<file path="src/rtl/r16_serial_sub.sv">
// Digit-serial subtractor: y = a - b - bin, one DIGIT-wide slice per clock, LSB first,
// with the slice carry registered between steps and a start/busy/done handshake.
module r16_serial_sub #(
  parameter int WIDTH = 16,
  parameter int DIGIT = 4
) (
  input  logic             clk,
  input  logic             rst_n,
  input  logic             start,
  input  logic [WIDTH-1:0] a,
  input  logic [WIDTH-1:0] b,
  input  logic             bin,
  output logic [WIDTH-1:0] y,
  output logic             bout,
  output logic             v,
  output logic             busy,
  output logic             done
);

  localparam int NSTEP = WIDTH / DIGIT;
  localparam int SW    = (NSTEP > 1) ? $clog2(NSTEP) : 1;
  localparam logic [SW-1:0] LAST_STEP = SW'(NSTEP - 1);

  typedef enum logic [1:0] {
    ST_IDLE,
    ST_RUN,
    ST_DONE
  } state_t;

  state_t           state_q, state_d;
  logic [WIDTH-1:0] a_q, a_d;
  logic [WIDTH-1:0] b_q, b_d;
  logic [WIDTH-1:0] y_q, y_d;
  logic [SW-1:0]    step_q, step_d;
  logic             c_q, c_d;
  logic             bout_q, bout_d;
  logic             v_q, v_d;

  logic [DIGIT-1:0] a_sl, b_sl;
  logic [DIGIT-1:0] lo_sum;
  logic [1:0]       msb_sum;
  logic [DIGIT-1:0] slice_sum;
  logic             c_msb, c_out;

  // Subtraction as a + ~b + c; the low bits are summed apart so the carry into
  // the slice MSB is available for the signed-overflow flag.
  always_comb begin
    a_sl      = a_q[step_q*DIGIT +: DIGIT];
    b_sl      = ~b_q[step_q*DIGIT +: DIGIT];
    lo_sum    = {1'b0, a_sl[DIGIT-2:0]} + {1'b0, b_sl[DIGIT-2:0]}
              + {{(DIGIT-1){1'b0}}, c_q};
    c_msb     = lo_sum[DIGIT-1];
    msb_sum   = {1'b0, a_sl[DIGIT-1]} + {1'b0, b_sl[DIGIT-1]} + {1'b0, c_msb};
    c_out     = msb_sum[1];
    slice_sum = {msb_sum[0], lo_sum[DIGIT-2:0]};
  end

  always_comb begin
    state_d = state_q;
    a_d     = a_q;
    b_d     = b_q;
    y_d     = y_q;
    step_d  = step_q;
    c_d     = c_q;
    bout_d  = bout_q;
    v_d     = v_q;
    case (state_q)
      ST_IDLE: begin
        if (start) begin
          state_d = ST_RUN;
          a_d     = a;
          b_d     = b;
          c_d     = ~bin;
          step_d  = '0;
          y_d     = '0;
          bout_d  = 1'b0;
          v_d     = 1'b0;
        end
      end
      ST_RUN: begin
        y_d[step_q*DIGIT +: DIGIT] = slice_sum;
        c_d = c_out;
        if (step_q == LAST_STEP) begin
          state_d = ST_DONE;
          bout_d  = ~c_out;
          v_d     = c_msb ^ c_out;
        end else begin
          step_d = step_q + 1'b1;
        end
      end
      ST_DONE: state_d = ST_IDLE;
      default: state_d = ST_IDLE;
    endcase
  end

  always_ff @(posedge clk or negedge rst_n) begin
    if (!rst_n) begin
      state_q <= ST_IDLE;
      a_q     <= '0;
      b_q     <= '0;
      y_q     <= '0;
      step_q  <= '0;
      c_q     <= 1'b0;
      bout_q  <= 1'b0;
      v_q     <= 1'b0;
    end else begin
      state_q <= state_d;
      a_q     <= a_d;
      b_q     <= b_d;
      y_q     <= y_d;
      step_q  <= step_d;
      c_q     <= c_d;
      bout_q  <= bout_d;
      v_q     <= v_d;
    end
  end

  assign y    = y_q;
  assign bout = bout_q;
  assign v    = v_q;
  assign busy = (state_q == ST_RUN);
  assign done = (state_q == ST_DONE);

endmodule

</file>
<file path="config.mk">
export PLATFORM = asap7
export DESIGN_NAME = r16_serial_sub
export DESIGN_NICKNAME = d
export VERILOG_FILES = /design/src/rtl/r16_serial_sub.sv
export SDC_FILE = /design/constraint.sdc
export NUM_CORES = 1
export LEC_CHECK = 0
export BUFFER_PORTS_ARGS = -buffer_cell BUFx2_ASAP7_75t_R
export CAP_MARGIN = 20
export CORE_MARGIN = 2
export CORE_UTILIZATION = 56
export CORNER = TC
export DETAILED_ROUTE_END_ITERATION = 6
export PLACE_DENSITY = 0.81
export REMOVE_ABC_BUFFERS = 1
export SYNTH_ARGS = -nofsm -noshare
export SYNTH_HDL_FRONTEND = slang
export SYNTH_SLANG_ARGS = --single-unit
</file>
<file path="constraint.sdc">
# times in ps, capacitances in fF
create_clock -name clk -period 610 [get_ports clk]
set_input_delay 61 -clock clk [delete_from_list [all_inputs] [get_ports clk]]
set_output_delay 61 -clock clk [all_outputs]
set_load 5 [all_outputs]
</file>
==> key figures, run 1 <==
Run status
  – Outcome: completed

STA
  – Max-slew violations: 0
  – Min Clock Period, post-route: 508 ps
  – RSZ-0062 raised after global routing: no
  – Layout Skew: ~7.4 ps
  – Period utilization: 83.3%
  – Final hold viol count: 0
  – FMAX: approximately 2.0 GHz
  – Relative slew slack: between 15 and 20%
  – Setup TNS: 0 ps
  – Slack of the critical path: 102 ps
  – Slew @ Worst Pin: around 260 ps
  – Count of final setup violators: 0

Placement
  – Area after DPL: 48.0 sq um
  – Dpl ws: 113 ps
  – Final HPWL DP: 585 um
  – RePlAce Congestion: 0.548
  – IO Port Bufs: 55

Global routing
  – Total Routing Usage GR: 5.99%
  – Grt total ovfl: 0
  – First-pass GRT wire length: 1280 um
  – Pin count of the biggest net entering global routing: 68
  – Vias in the first global route: 2,585

Drt
  – Via/cell ratio: 6.19
  – Starting DRT DRC Count: about 120
  – M3 wire len: 364 um
  – Total Routed Length: 764 um
  – DRT M2 WL: just under 300 um
  – DRC violations left: 0
  – First-pass DRT Iterations: 4
  – Average routed wire per standard cell: around 1.7 um
  – Number of routed nets with antenna violations: 0
  – Vias after detailed routing: 2,771
  – M4 routed WL: 70 um

Clock network
  – Clk buf depth: 2
  – Inserted Clock Buffers: 5
  – Later-pin clock latency in the skew report: 59 ps
  – H-tree depth: 2
  – CTS tree: done
  – Post_cts resized: 0
  – Post-CTS setup buffers: 0
  – CTS sink count: 55
  – Root Buffer: BUFx2
  – Worst-path clk slew: 48 ps
  – CTS Hold Bufs: 0

Floorplan
  – IO Count: 56
  – Initial Utilization: 57.8%
  – Core footprint: 71.0 sq um
  – Die Width: 12.6 um
  – Row Count: 31
  – Die area: around 160 sq um
  – Die H: 12.6 um

Critical path
  – WP buf/inv: 2
  – Crit path DAT: 545 ps
  – Startpoint class of the critical path: flop
  – Crit. End Element: flop
  – CP max-delay cell: DFFASRHQNx1
  – Crit-path cells: INVx4 > OA211x2 > AO21x1 > FAx1 > INVx1 > MAJx2 > AO21x1 > FAx1 > OAI21x1
  – CP peak stage delay: 124 ps
  – R2R Setup Slk: 102 ps
  – Critical path required time: 646 ps
  – Crit Path Class: reg -> reg
  – Crit path max fanout: 18
  – Top Family by Delay on Critical Path: adder cells

Synthesis
  – Sequential area share after synthesis: 50.8%
  – Synth warn: 1
  – Synthesized area: 41.0 sq um
  – Top cell type's share of synthesized area: 50.8%
  – Post-synth ARST share: 100%
  – Syn Area/Cell: 0.145 sq um
  – Synth area leader: DFFASRHQNx1
  – Most used DFF post-synth: DFFASRHQNx1
  – Cell with the most instances after synthesis: DFFASRHQNx1
  – Synthesis-stage register bit count: 55
  – Post-synth top cells: DFFASRHQNx1 (55), AO21x1 (43), INVx1 (35)
  – Dominant cells by area after synthesis: DFFASRHQNx1 (51%), AO21x1 (9.2%), NOR2x1 (5.5%)
  – Cells after Synth: 283
  – Number of library cell types mapped by synthesis: 30

Cells and area
  – Area Overhead vs Synth: 18.4%
  – Diodes inserted: 0
  – Final instance area: 48.6 sq um
  – Nets: around 430
  – Final core occ: 68.4%
  – Filler cells: 398
  – Layout cell share with drive strength beyond 1: 30.3%

Pwr
  – VDD IR max: roughly 0.0036 V
  – Leak: 0.0299 uW
  – PwrDens: 12,900 mW/mm^2
  – Total Power: ~630 uW

Run
  – # Max-Cap Violations: 0

Worst hold path
  – Worst hold path type: in -> reg
## sequential cells by signal (all words and copies together), names as in the netlist
| name | flops |
|---|---|
| b_q | 16 |
| step_q | 2 |
| c_q | 1 |
| y | 16 |
| a_q | 16 |
| v | 1 |
| bout | 1 |
| state_q | 2 |
## cell type report
class	instances	area (sq um)	share of cell area, %
Sequential cell	55	20.8	42.9
Multi-Input combinational cell	174	17.0	35.0
Timing Repair Buffer	57	4.18	8.62
Tie cell	55	2.41	4.95
Tap cell	62	1.81	3.72
Inverter	38	1.78	3.66
Clock buffer	6	0.437	0.901
Clock inverter	1	0.0729	0.150
## cell usage in the layout, fill, tap and decap left out, types with 11 or more instances in the layout
master / Yosys / routed
OR2x2: 11 / 11
AND2x2: 16 / 16
BUFx2: 11 / 61
NOR2x1: 26 / 26
OR3x1: 14 / 14
TIEHIx1: 1 / 55
OAI21x1: 18 / 18
NAND2x1: 12 / 12
DFFASRHQNx1: 55 / 55
AO21x1: 43 / 43
INVx1: 35 / 35
## report_power, final
part / internal (uW) / leakage (uW) / total, uW / switching, uW
clock network: 10.8 / 0.000486 / 42.9 / 32.1
logic: 161 / 0.0203 / 377 / 216
registers: 167 / 0.00914 / 207 / 39.7
## per-stage QoR
stage / hold WS [ps] / std cells
finish: 12.4 / 448
global route: 7.17 / 448
CTS: 13.1 / 448
detailed placement: 68.0 / 441
global placement: 68.2 / 441
floorplan: 39.8 / 322
## cell families after synthesis
family	count (synthesis)	share of synthesized area, %
buffers and inverters	53	7.57
adder cells (fa/ha/maj)	4	1.81
XOR/XNOR	2	0.818
other	1	0.107
AND/OR/NAND/NOR	85	18.3
flip-flops	55	50.8
AO/OA/AOI/OAI	83	20.5
## metal layers
metal | track usage [%] | share of wire [%] | vias to the layer above
M1 | - | - | 1055
M2 | 13.7 | 38 | 1515
M3 | 11.5 | 48 | 164
M4 | 2.13 | 9.2 | 37
M5 | 2.06 | 4.8 | 0
M6 | 0 | 0 | 0
M7 | 0 | 0 | -
## worst reg2reg max path, stage by stage, from the launching register on
cell	delay, ps
DFFASRHQNx1	124
INVx4	33
OA211x2	47
AO21x1	28
FAx1	25
INVx1	20
MAJx2	33
AO21x1	26
FAx1	119
OAI21x1	32
## final timing paths
path | start | end | cells past startpoint
max | step_q[1] | y[15] | 9
min | a[3] | a_q[3] | 2
max reg2reg | step_q[1] | y[15] | 9
min reg2reg | y[13] | y[13] | 2
max in group asynchronous | rst_n | b_q[10] | 1
min in group asynchronous | rst_n | b_q[9] | 1
No activity file was read; power rests on OpenSTA's default activity.
==> inputs of run 2 (changes only) <==
Settings changed: CORE_UTILIZATION 56 to 51, PLACE_DENSITY 0.81 to 0.78.
Clock period 610 ps to 450 ps, I/O delays scaled along.
==> run 2 against run 1 <==
  * Global-route usage shrank 0.052 points
  * Register-to-register slack lost 56 ps
  * Critical path depth grew 2
  * Combinational power grew 47%
  * Clock skew is essentially flat
  * Power grew 42%
  * Critical path type unchanged
  * Largest cell class unchanged
==> key figures, run 2 (synthesized netlist as in run 1, its figures left out) <==
Critical path
  – Crit. End Element: flop (unchanged)
  – Crit path max fanout: 20 (was 18)
  – R2R Setup Slk: 45 ps (was 102 ps)
  – Worst R2R End: v (was y[15])
  – Reg-to-Reg Start: step_q[0] (was step_q[1])
  – Critical path required time: 497 ps (was 646 ps)
  – Crit path DAT: 452 ps (was 545 ps)
  – Reg2Reg Depth: 11 (was 9)
  – Crit Path Class: reg -> reg (unchanged)
  – Startpoint class of the critical path: flop (unchanged)

Drt
  – DR top layer: M5 (unchanged)
  – M4 routed WL: 70 um (unchanged)
  – M3 wire len: 373 um (was 364 um)
  – DRC violations left: 0 (unchanged)
  – Via/cell ratio: 5.90 (was 6.19)
  – Average routed wire per standard cell: 1.64 um (was 1.71 um)
  – Vias after detailed routing: 2,830 (was 2,771)
  – DRT M2 WL: 306 um (was 292 um)
  – First-pass DRT Iterations: 4 (unchanged)
  – Starting DRT DRC Count: 123 (was 116)
  – Total Routed Length: 789 um (was 764 um)
  – Number of routed nets with antenna violations: 0 (unchanged)

Global routing
  – Grt total ovfl: 0 (unchanged)
  – Pin count of the biggest net entering global routing: 68 (unchanged)
  – Total Routing Usage GR: 5.94% (was 5.99%)
  – First-pass GRT wire length: 1310 um (was 1280 um)
  – Vias in the first global route: 2,686 (was 2,585)

Cells and area
  – Area Overhead vs Synth: 24.2% (was 18.4%)
  – Commonest cells after routing, fill and taps aside: BUFx2 (83), DFFASRHQNx1 (55), TIEHIx1 (55), AO21x1 (43), INVx1 (35) (was BUFx2 (61), DFFASRHQNx1 (55), TIEHIx1 (55), AO21x1 (43), INVx1 (35))
  – Diodes inserted: 0 (unchanged)
  – Final instance area: 51.0 sq um (was 48.6 sq um)
  – Nets: 454 (was 425)
  – Layout cell share with drive strength beyond 1: 35.3% (was 30.3%)
  – Most common cell after layout, fill and taps aside: BUFx2 (unchanged)

STA
  – Max-slew violations: 0 (unchanged)
  – RSZ-0062 raised after global routing: no (unchanged)
  – Slack of the critical path: 45.1 ps (was 102 ps)
  – Min Clock Period, post-route: 405 ps (was 508 ps)
  – Period utilization: 90.0% (was 83.3%)
  – Count of final setup violators: 0 (unchanged)
  – Final hold viol count: 0 (unchanged)
  – Setup TNS: 0 ps (unchanged)
  – Relative slew slack: 17.7% (was 18.5%)
  – Slew @ Worst Pin: 263 ps (was 261 ps)
  – FMAX: 2.47 GHz (was 1.97 GHz)
  – Layout Skew: 7.43 ps (was 7.40 ps)

Floorplan
  – IO Count: 56 (unchanged)
  – Die Width: 13.0 um (was 12.6 um)
  – Die H: 13.0 um (was 12.6 um)
  – Core footprint: 77.0 sq um (was 71.0 sq um)
  – Row Count: 32 (was 31)
  – Initial Utilization: 53.3% (was 57.8%)
  – Die area: 168 sq um (was 158 sq um)

Worst hold path
  – Hold path cells: 3 (was 2)
  – Min-Delay Startpoint: start (was a[3])
  – Worst hold path type: in -> reg (unchanged)
  – Hold Crit Endpoint: c_q (was a_q[3])

Run
  – # Max-Cap Violations: 0 (unchanged)

Placement
  – Area after DPL: 48.5 sq um (was 48.0 sq um)
  – IO Port Bufs: 55 (unchanged)
  – Dpl ws: 12.2 ps (was 113 ps)
  – RePlAce Congestion: 0.546 (was 0.548)
  – Final HPWL DP: 597 um (was 585 um)

Pwr
  – PwrDens: 17,500 mW/mm^2 (was 12,900 mW/mm^2)
  – VDD IR max: 0.00524 V (was 0.00356 V)
  – Leak: 0.0324 uW (was 0.0299 uW)
  – Total Power: 890 uW (was 626 uW)

Clock network
  – Clk buf depth: 2 (unchanged)
  – H-tree depth: 2 (unchanged)
  – Inserted Clock Buffers: 5 (unchanged)
  – Later-pin clock latency in the skew report: 62 ps (was 59 ps)
  – Root Buffer: BUFx2 (unchanged)
  – CTS sink count: 55 (unchanged)
  – CTS tree: done (unchanged)
  – Worst-path clk slew: 52 ps (was 48 ps)

Run status
  – Outcome: completed (unchanged)
## run 2: worst max path at each step
stage / endpoint / startpoint / depth (start not counted)
after floorplan: v / state_q[0] / 4
after global placement: y[3] / step_q[0] / 9
after detailed placement: y[11] / step_q[0] / 9
after CTS: y[11] / step_q[0] / 9
after global routing: v / step_q[0] / 11
final: v / step_q[0] / 11
## run 2: through the flow
stage | instances | hold slack [ps] | utilization, %
3_3_place_gp | 448 | 67.4 | 63.0
2_1_floorplan | 322 | 23.8 | -
5_1_grt | 480 | 4.16 | 66.2
3_5_place_dp | 448 | 68.5 | 63.0
4_1_cts | 478 | 2.46 | 66.0
6_report | 480 | 6.12 | 66.2
## run 2: layout make-up
| class | count | area (sq um) |
|---|---|---|
| clock inverters | 3 | 0.292 |
| tie cells | 55 | 2.41 |
| flip-flops and latches | 55 | 20.8 |
| clock buffers | 5 | 0.365 |
| multi-input cells | 174 | 17.0 |
| repair buffers | 86 | 6.39 |
| well taps | 64 | 1.87 |
| inverters | 38 | 1.78 |
| fillers | 437 | 26.0 |
## run 2: worst max-delay path, cell delays in order (launching register included)
cell	delay, ps
DFFASRHQNx1	69
BUFx3	25
BUFx3	38
NAND2x1	13
OA211x2	36
AO21x2	31
MAJx2	34
AO21x1	27
FAx1	40
AND2x2	32
AO32x1	26
OR3x2	18
## run 2: report_power, final
group	switching (uW)	leakage, uW	internal, uW	total, uW
clock	48.9	0.000699	15.7	64.7
combinational	310	0.0225	246	556
sequential	43.4	0.00914	226	270
total	402	0.0324	488	890
## run 2: what timing repair did
action | 4_1_cts | 5_1_grt
gates resized for setup | 0 | 0
hold endpoints to repair | 22 | 1
hold buffers | 22 | 1
endpoints found under the setup margin | 0 | 4
setup buffers | 0 | 1
## run 2: layer usage
layer  GRT usage (%)  vias to the layer above
M7                 0                        -
M6                 0                        0
M5              2.36                        0
M4              1.88                       36
M3              11.4                      150
M2              13.6                     1531
M1                 -                     1113
==> inputs of run 3 (changes only) <==
Settings changed: CORE_UTILIZATION 51 to 52, CTS_BUF_LIST from default to BUFx8_ASAP7_75t_R, HOLD_SLACK_MARGIN from default to 2.0, PLACE_DENSITY 0.78 to 0.79.
==> run 3 against run 2 <==
  * Largest power group unchanged
  * Critical endpoint is now y[5]
  * Sequential share of layout area grew 0.97 points
  * Core utilization shrank 0.74 points
  * Critical path depth shrank 3
  * Clock-buffer cell count grew 1
  * Non-clock buffer count shrank 24
  * Final cell count shrank 5.0%
  * Global-route usage is essentially flat
==> key figures, run 3 (synthesized netlist as in run 1, its figures left out) <==
Cells and area
  – Diodes inserted: 0 (unchanged)
  – Nets: 430 (was 454)
  – Layout cell share with drive strength beyond 1: 31.4% (was 35.3%)
  – Area Overhead vs Synth: 21.4% (was 24.2%)
  – Sequential Area: 20.8 sq um (unchanged)
  – Filler cells: 437 (unchanged)
  – Area of the multi-input gates: 17.0 sq um (unchanged)
  – Commonest cells after routing, fill and taps aside: DFFASRHQNx1 (55), TIEHIx1 (55), BUFx2 (55), AO21x1 (43), INVx1 (35) (was BUFx2 (83), DFFASRHQNx1 (55), TIEHIx1 (55), AO21x1 (43), INVx1 (35))

STA
  – Slack of the critical path: 50.3 ps (was 45.1 ps)
  – Final hold viol count: 0 (unchanged)
  – Relative slew slack: 25.7% (was 17.7%)
  – FMAX: 2.50 GHz (was 2.47 GHz)
  – Hold WS: 13.3 ps (was 6.12 ps)
  – Period utilization: 88.8% (was 90.0%)
  – Layout Skew: 3.35 ps (was 7.43 ps)
  – Count of final setup violators: 0 (unchanged)
  – Min Clock Period, post-route: 400 ps (was 405 ps)
  – RSZ-0062 raised after global routing: no (unchanged)
  – Max-slew violations: 0 (unchanged)
  – Slew @ Worst Pin: 238 ps (was 263 ps)

Critical path
  – R2R Setup Slk: 50 ps (was 45 ps)
  – WP buf/inv: 2 (unchanged)
  – Crit-path cells: BUFx3 > NAND2x1 > OA211x2 > AO21x1 > FAx1 > INVx1 > FAx1 > OAI21x1 (was BUFx3 > BUFx3 > NAND2x1 > OA211x2 > AO21x2 > MAJx2 > AO21x1 > FAx1 > AND2x2 > AO32x1 > OR3x2)
  – CP startpoint: step_q[0] (unchanged)
  – Critical path required time: 476 ps (was 497 ps)
  – CP max-delay cell: FAx1 (was DFFASRHQNx1)
  – CP most frequent cell: FAx1 (was BUFx3)
  – Reg-to-Reg Start: step_q[0] (unchanged)
  – CP peak stage delay: 133 ps (was 69 ps)
  – Crit path max fanout: 10 (was 20)
  – Crit path DAT: 426 ps (was 452 ps)
  – Top Family by Delay on Critical Path: adder cells (was compound AO/OA/AOI/OAI gates)
  – Crit. End Element: flop (unchanged)
  – Startpoint class of the critical path: flop (unchanged)
  – Crit Path Class: reg -> reg (unchanged)

Global routing
  – First-pass GRT wire length: 1290 um (was 1310 um)
  – Pin count of the biggest net entering global routing: 68 (unchanged)
  – Total Routing Usage GR: 5.93% (was 5.94%)
  – Grt total ovfl: 0 (unchanged)
  – Vias in the first global route: 2,608 (was 2,686)

Pwr
  – Leak: 0.0316 uW (was 0.0324 uW)
  – PwrDens: 18,400 mW/mm^2 (was 17,500 mW/mm^2)
  – Total Power: 917 uW (was 890 uW)
  – VDD IR max: 0.00610 V (was 0.00524 V)

Floorplan
  – Die area: 166 sq um (was 168 sq um)
  – IO Count: 56 (unchanged)
  – Die H: 12.9 um (was 13.0 um)
  – Die Width: 12.9 um (was 13.0 um)
  – Core footprint: 76.0 sq um (was 77.0 sq um)
  – Initial Utilization: 53.9% (was 53.3%)
  – Row Count: 32 (unchanged)

Run status
  – Outcome: completed (unchanged)

Clock network
  – CTS Hold Bufs: 0 (was 22)
  – CTS tree: done (unchanged)
  – Root Buffer: BUFx8 (was BUFx2)
  – Later-pin clock latency in the skew report: 50 ps (was 62 ps)
  – Inserted Clock Buffers: 5 (unchanged)
  – Worst-path clk slew: 20 ps (was 52 ps)
  – Post_cts resized: 0 (unchanged)
  – Post-CTS setup buffers: 0 (unchanged)
  – H-tree depth: 2 (unchanged)
  – Clk buf depth: 2 (unchanged)
  – CTS sink count: 55 (unchanged)

Drt
  – Via/cell ratio: 6.08 (was 5.90)
  – Vias after detailed routing: 2,771 (was 2,830)
  – First-pass DRT Iterations: 4 (unchanged)
  – Number of routed nets with antenna violations: 0 (unchanged)
  – Total Routed Length: 770 um (was 789 um)
  – Average routed wire per standard cell: 1.69 um (was 1.64 um)
  – Starting DRT DRC Count: 140 (was 123)
  – DRC violations left: 0 (unchanged)

Placement
  – RePlAce Congestion: 0.546 (unchanged)
  – Final HPWL DP: 587 um (was 597 um)
  – IO Port Bufs: 55 (unchanged)
  – Dpl ws: 14.6 ps (was 12.2 ps)

Run
  – # Max-Cap Violations: 0 (unchanged)

Worst hold path
  – Min-Delay Startpoint: a[5] (was start)
  – Worst hold path type: in -> reg (unchanged)
run 3: area by class of cell:
| class | instances | share of cell area, % |
|---|---|---|
| repair buffers | 62 | 9.40 |
| clock inverters | 2 | 0.264 |
| well taps | 64 | 3.75 |
| clock buffers | 6 | 2.11 |
| flip-flops and latches | 55 | 41.9 |
| tie cells | 55 | 4.83 |
| multi-input cells | 174 | 34.2 |
| inverters | 38 | 3.57 |
run 3: final timing paths:
kind | end | cells past startpoint
min in group asynchronous | b_q[13] | 1
min | a_q[5] | 2
max in group asynchronous | y[8] | 1
max | y[5] | 8
min reg2reg | y[12] | 2
max reg2reg | y[5] | 8
run 3: report_power, final:
part	internal, uW	switching [uW]	leakage [uW]
Clock	46.9	45.3	0.00156
Sequential	228	43.3	0.00914
Combinational	243	311	0.0209
Total	518	399	0.0316
run 3: layer usage:
metal	track usage, %	vias up	routed length (um)
M3	11.4	159	367
M7	0	-	0
M1	-	1065	-
M6	0	0	0
M4	2.50	31	80
M2	13.2	1516	287
M5	1.95	0	35
run 3: metrics by stage:
step | instance area (sq um) | std cells | setup TNS [ps] | util, %
2_1_floorplan | 42.0 | 322 | -747 | -
3_3_place_gp | 48.5 | 447 | 0 | 63.8
3_5_place_dp | 48.5 | 447 | 0 | 63.8
4_1_cts | 49.7 | 455 | 0 | 65.3
5_1_grt | 49.8 | 456 | 0 | 65.5
6_report | 49.8 | 456 | 0 | 65.5
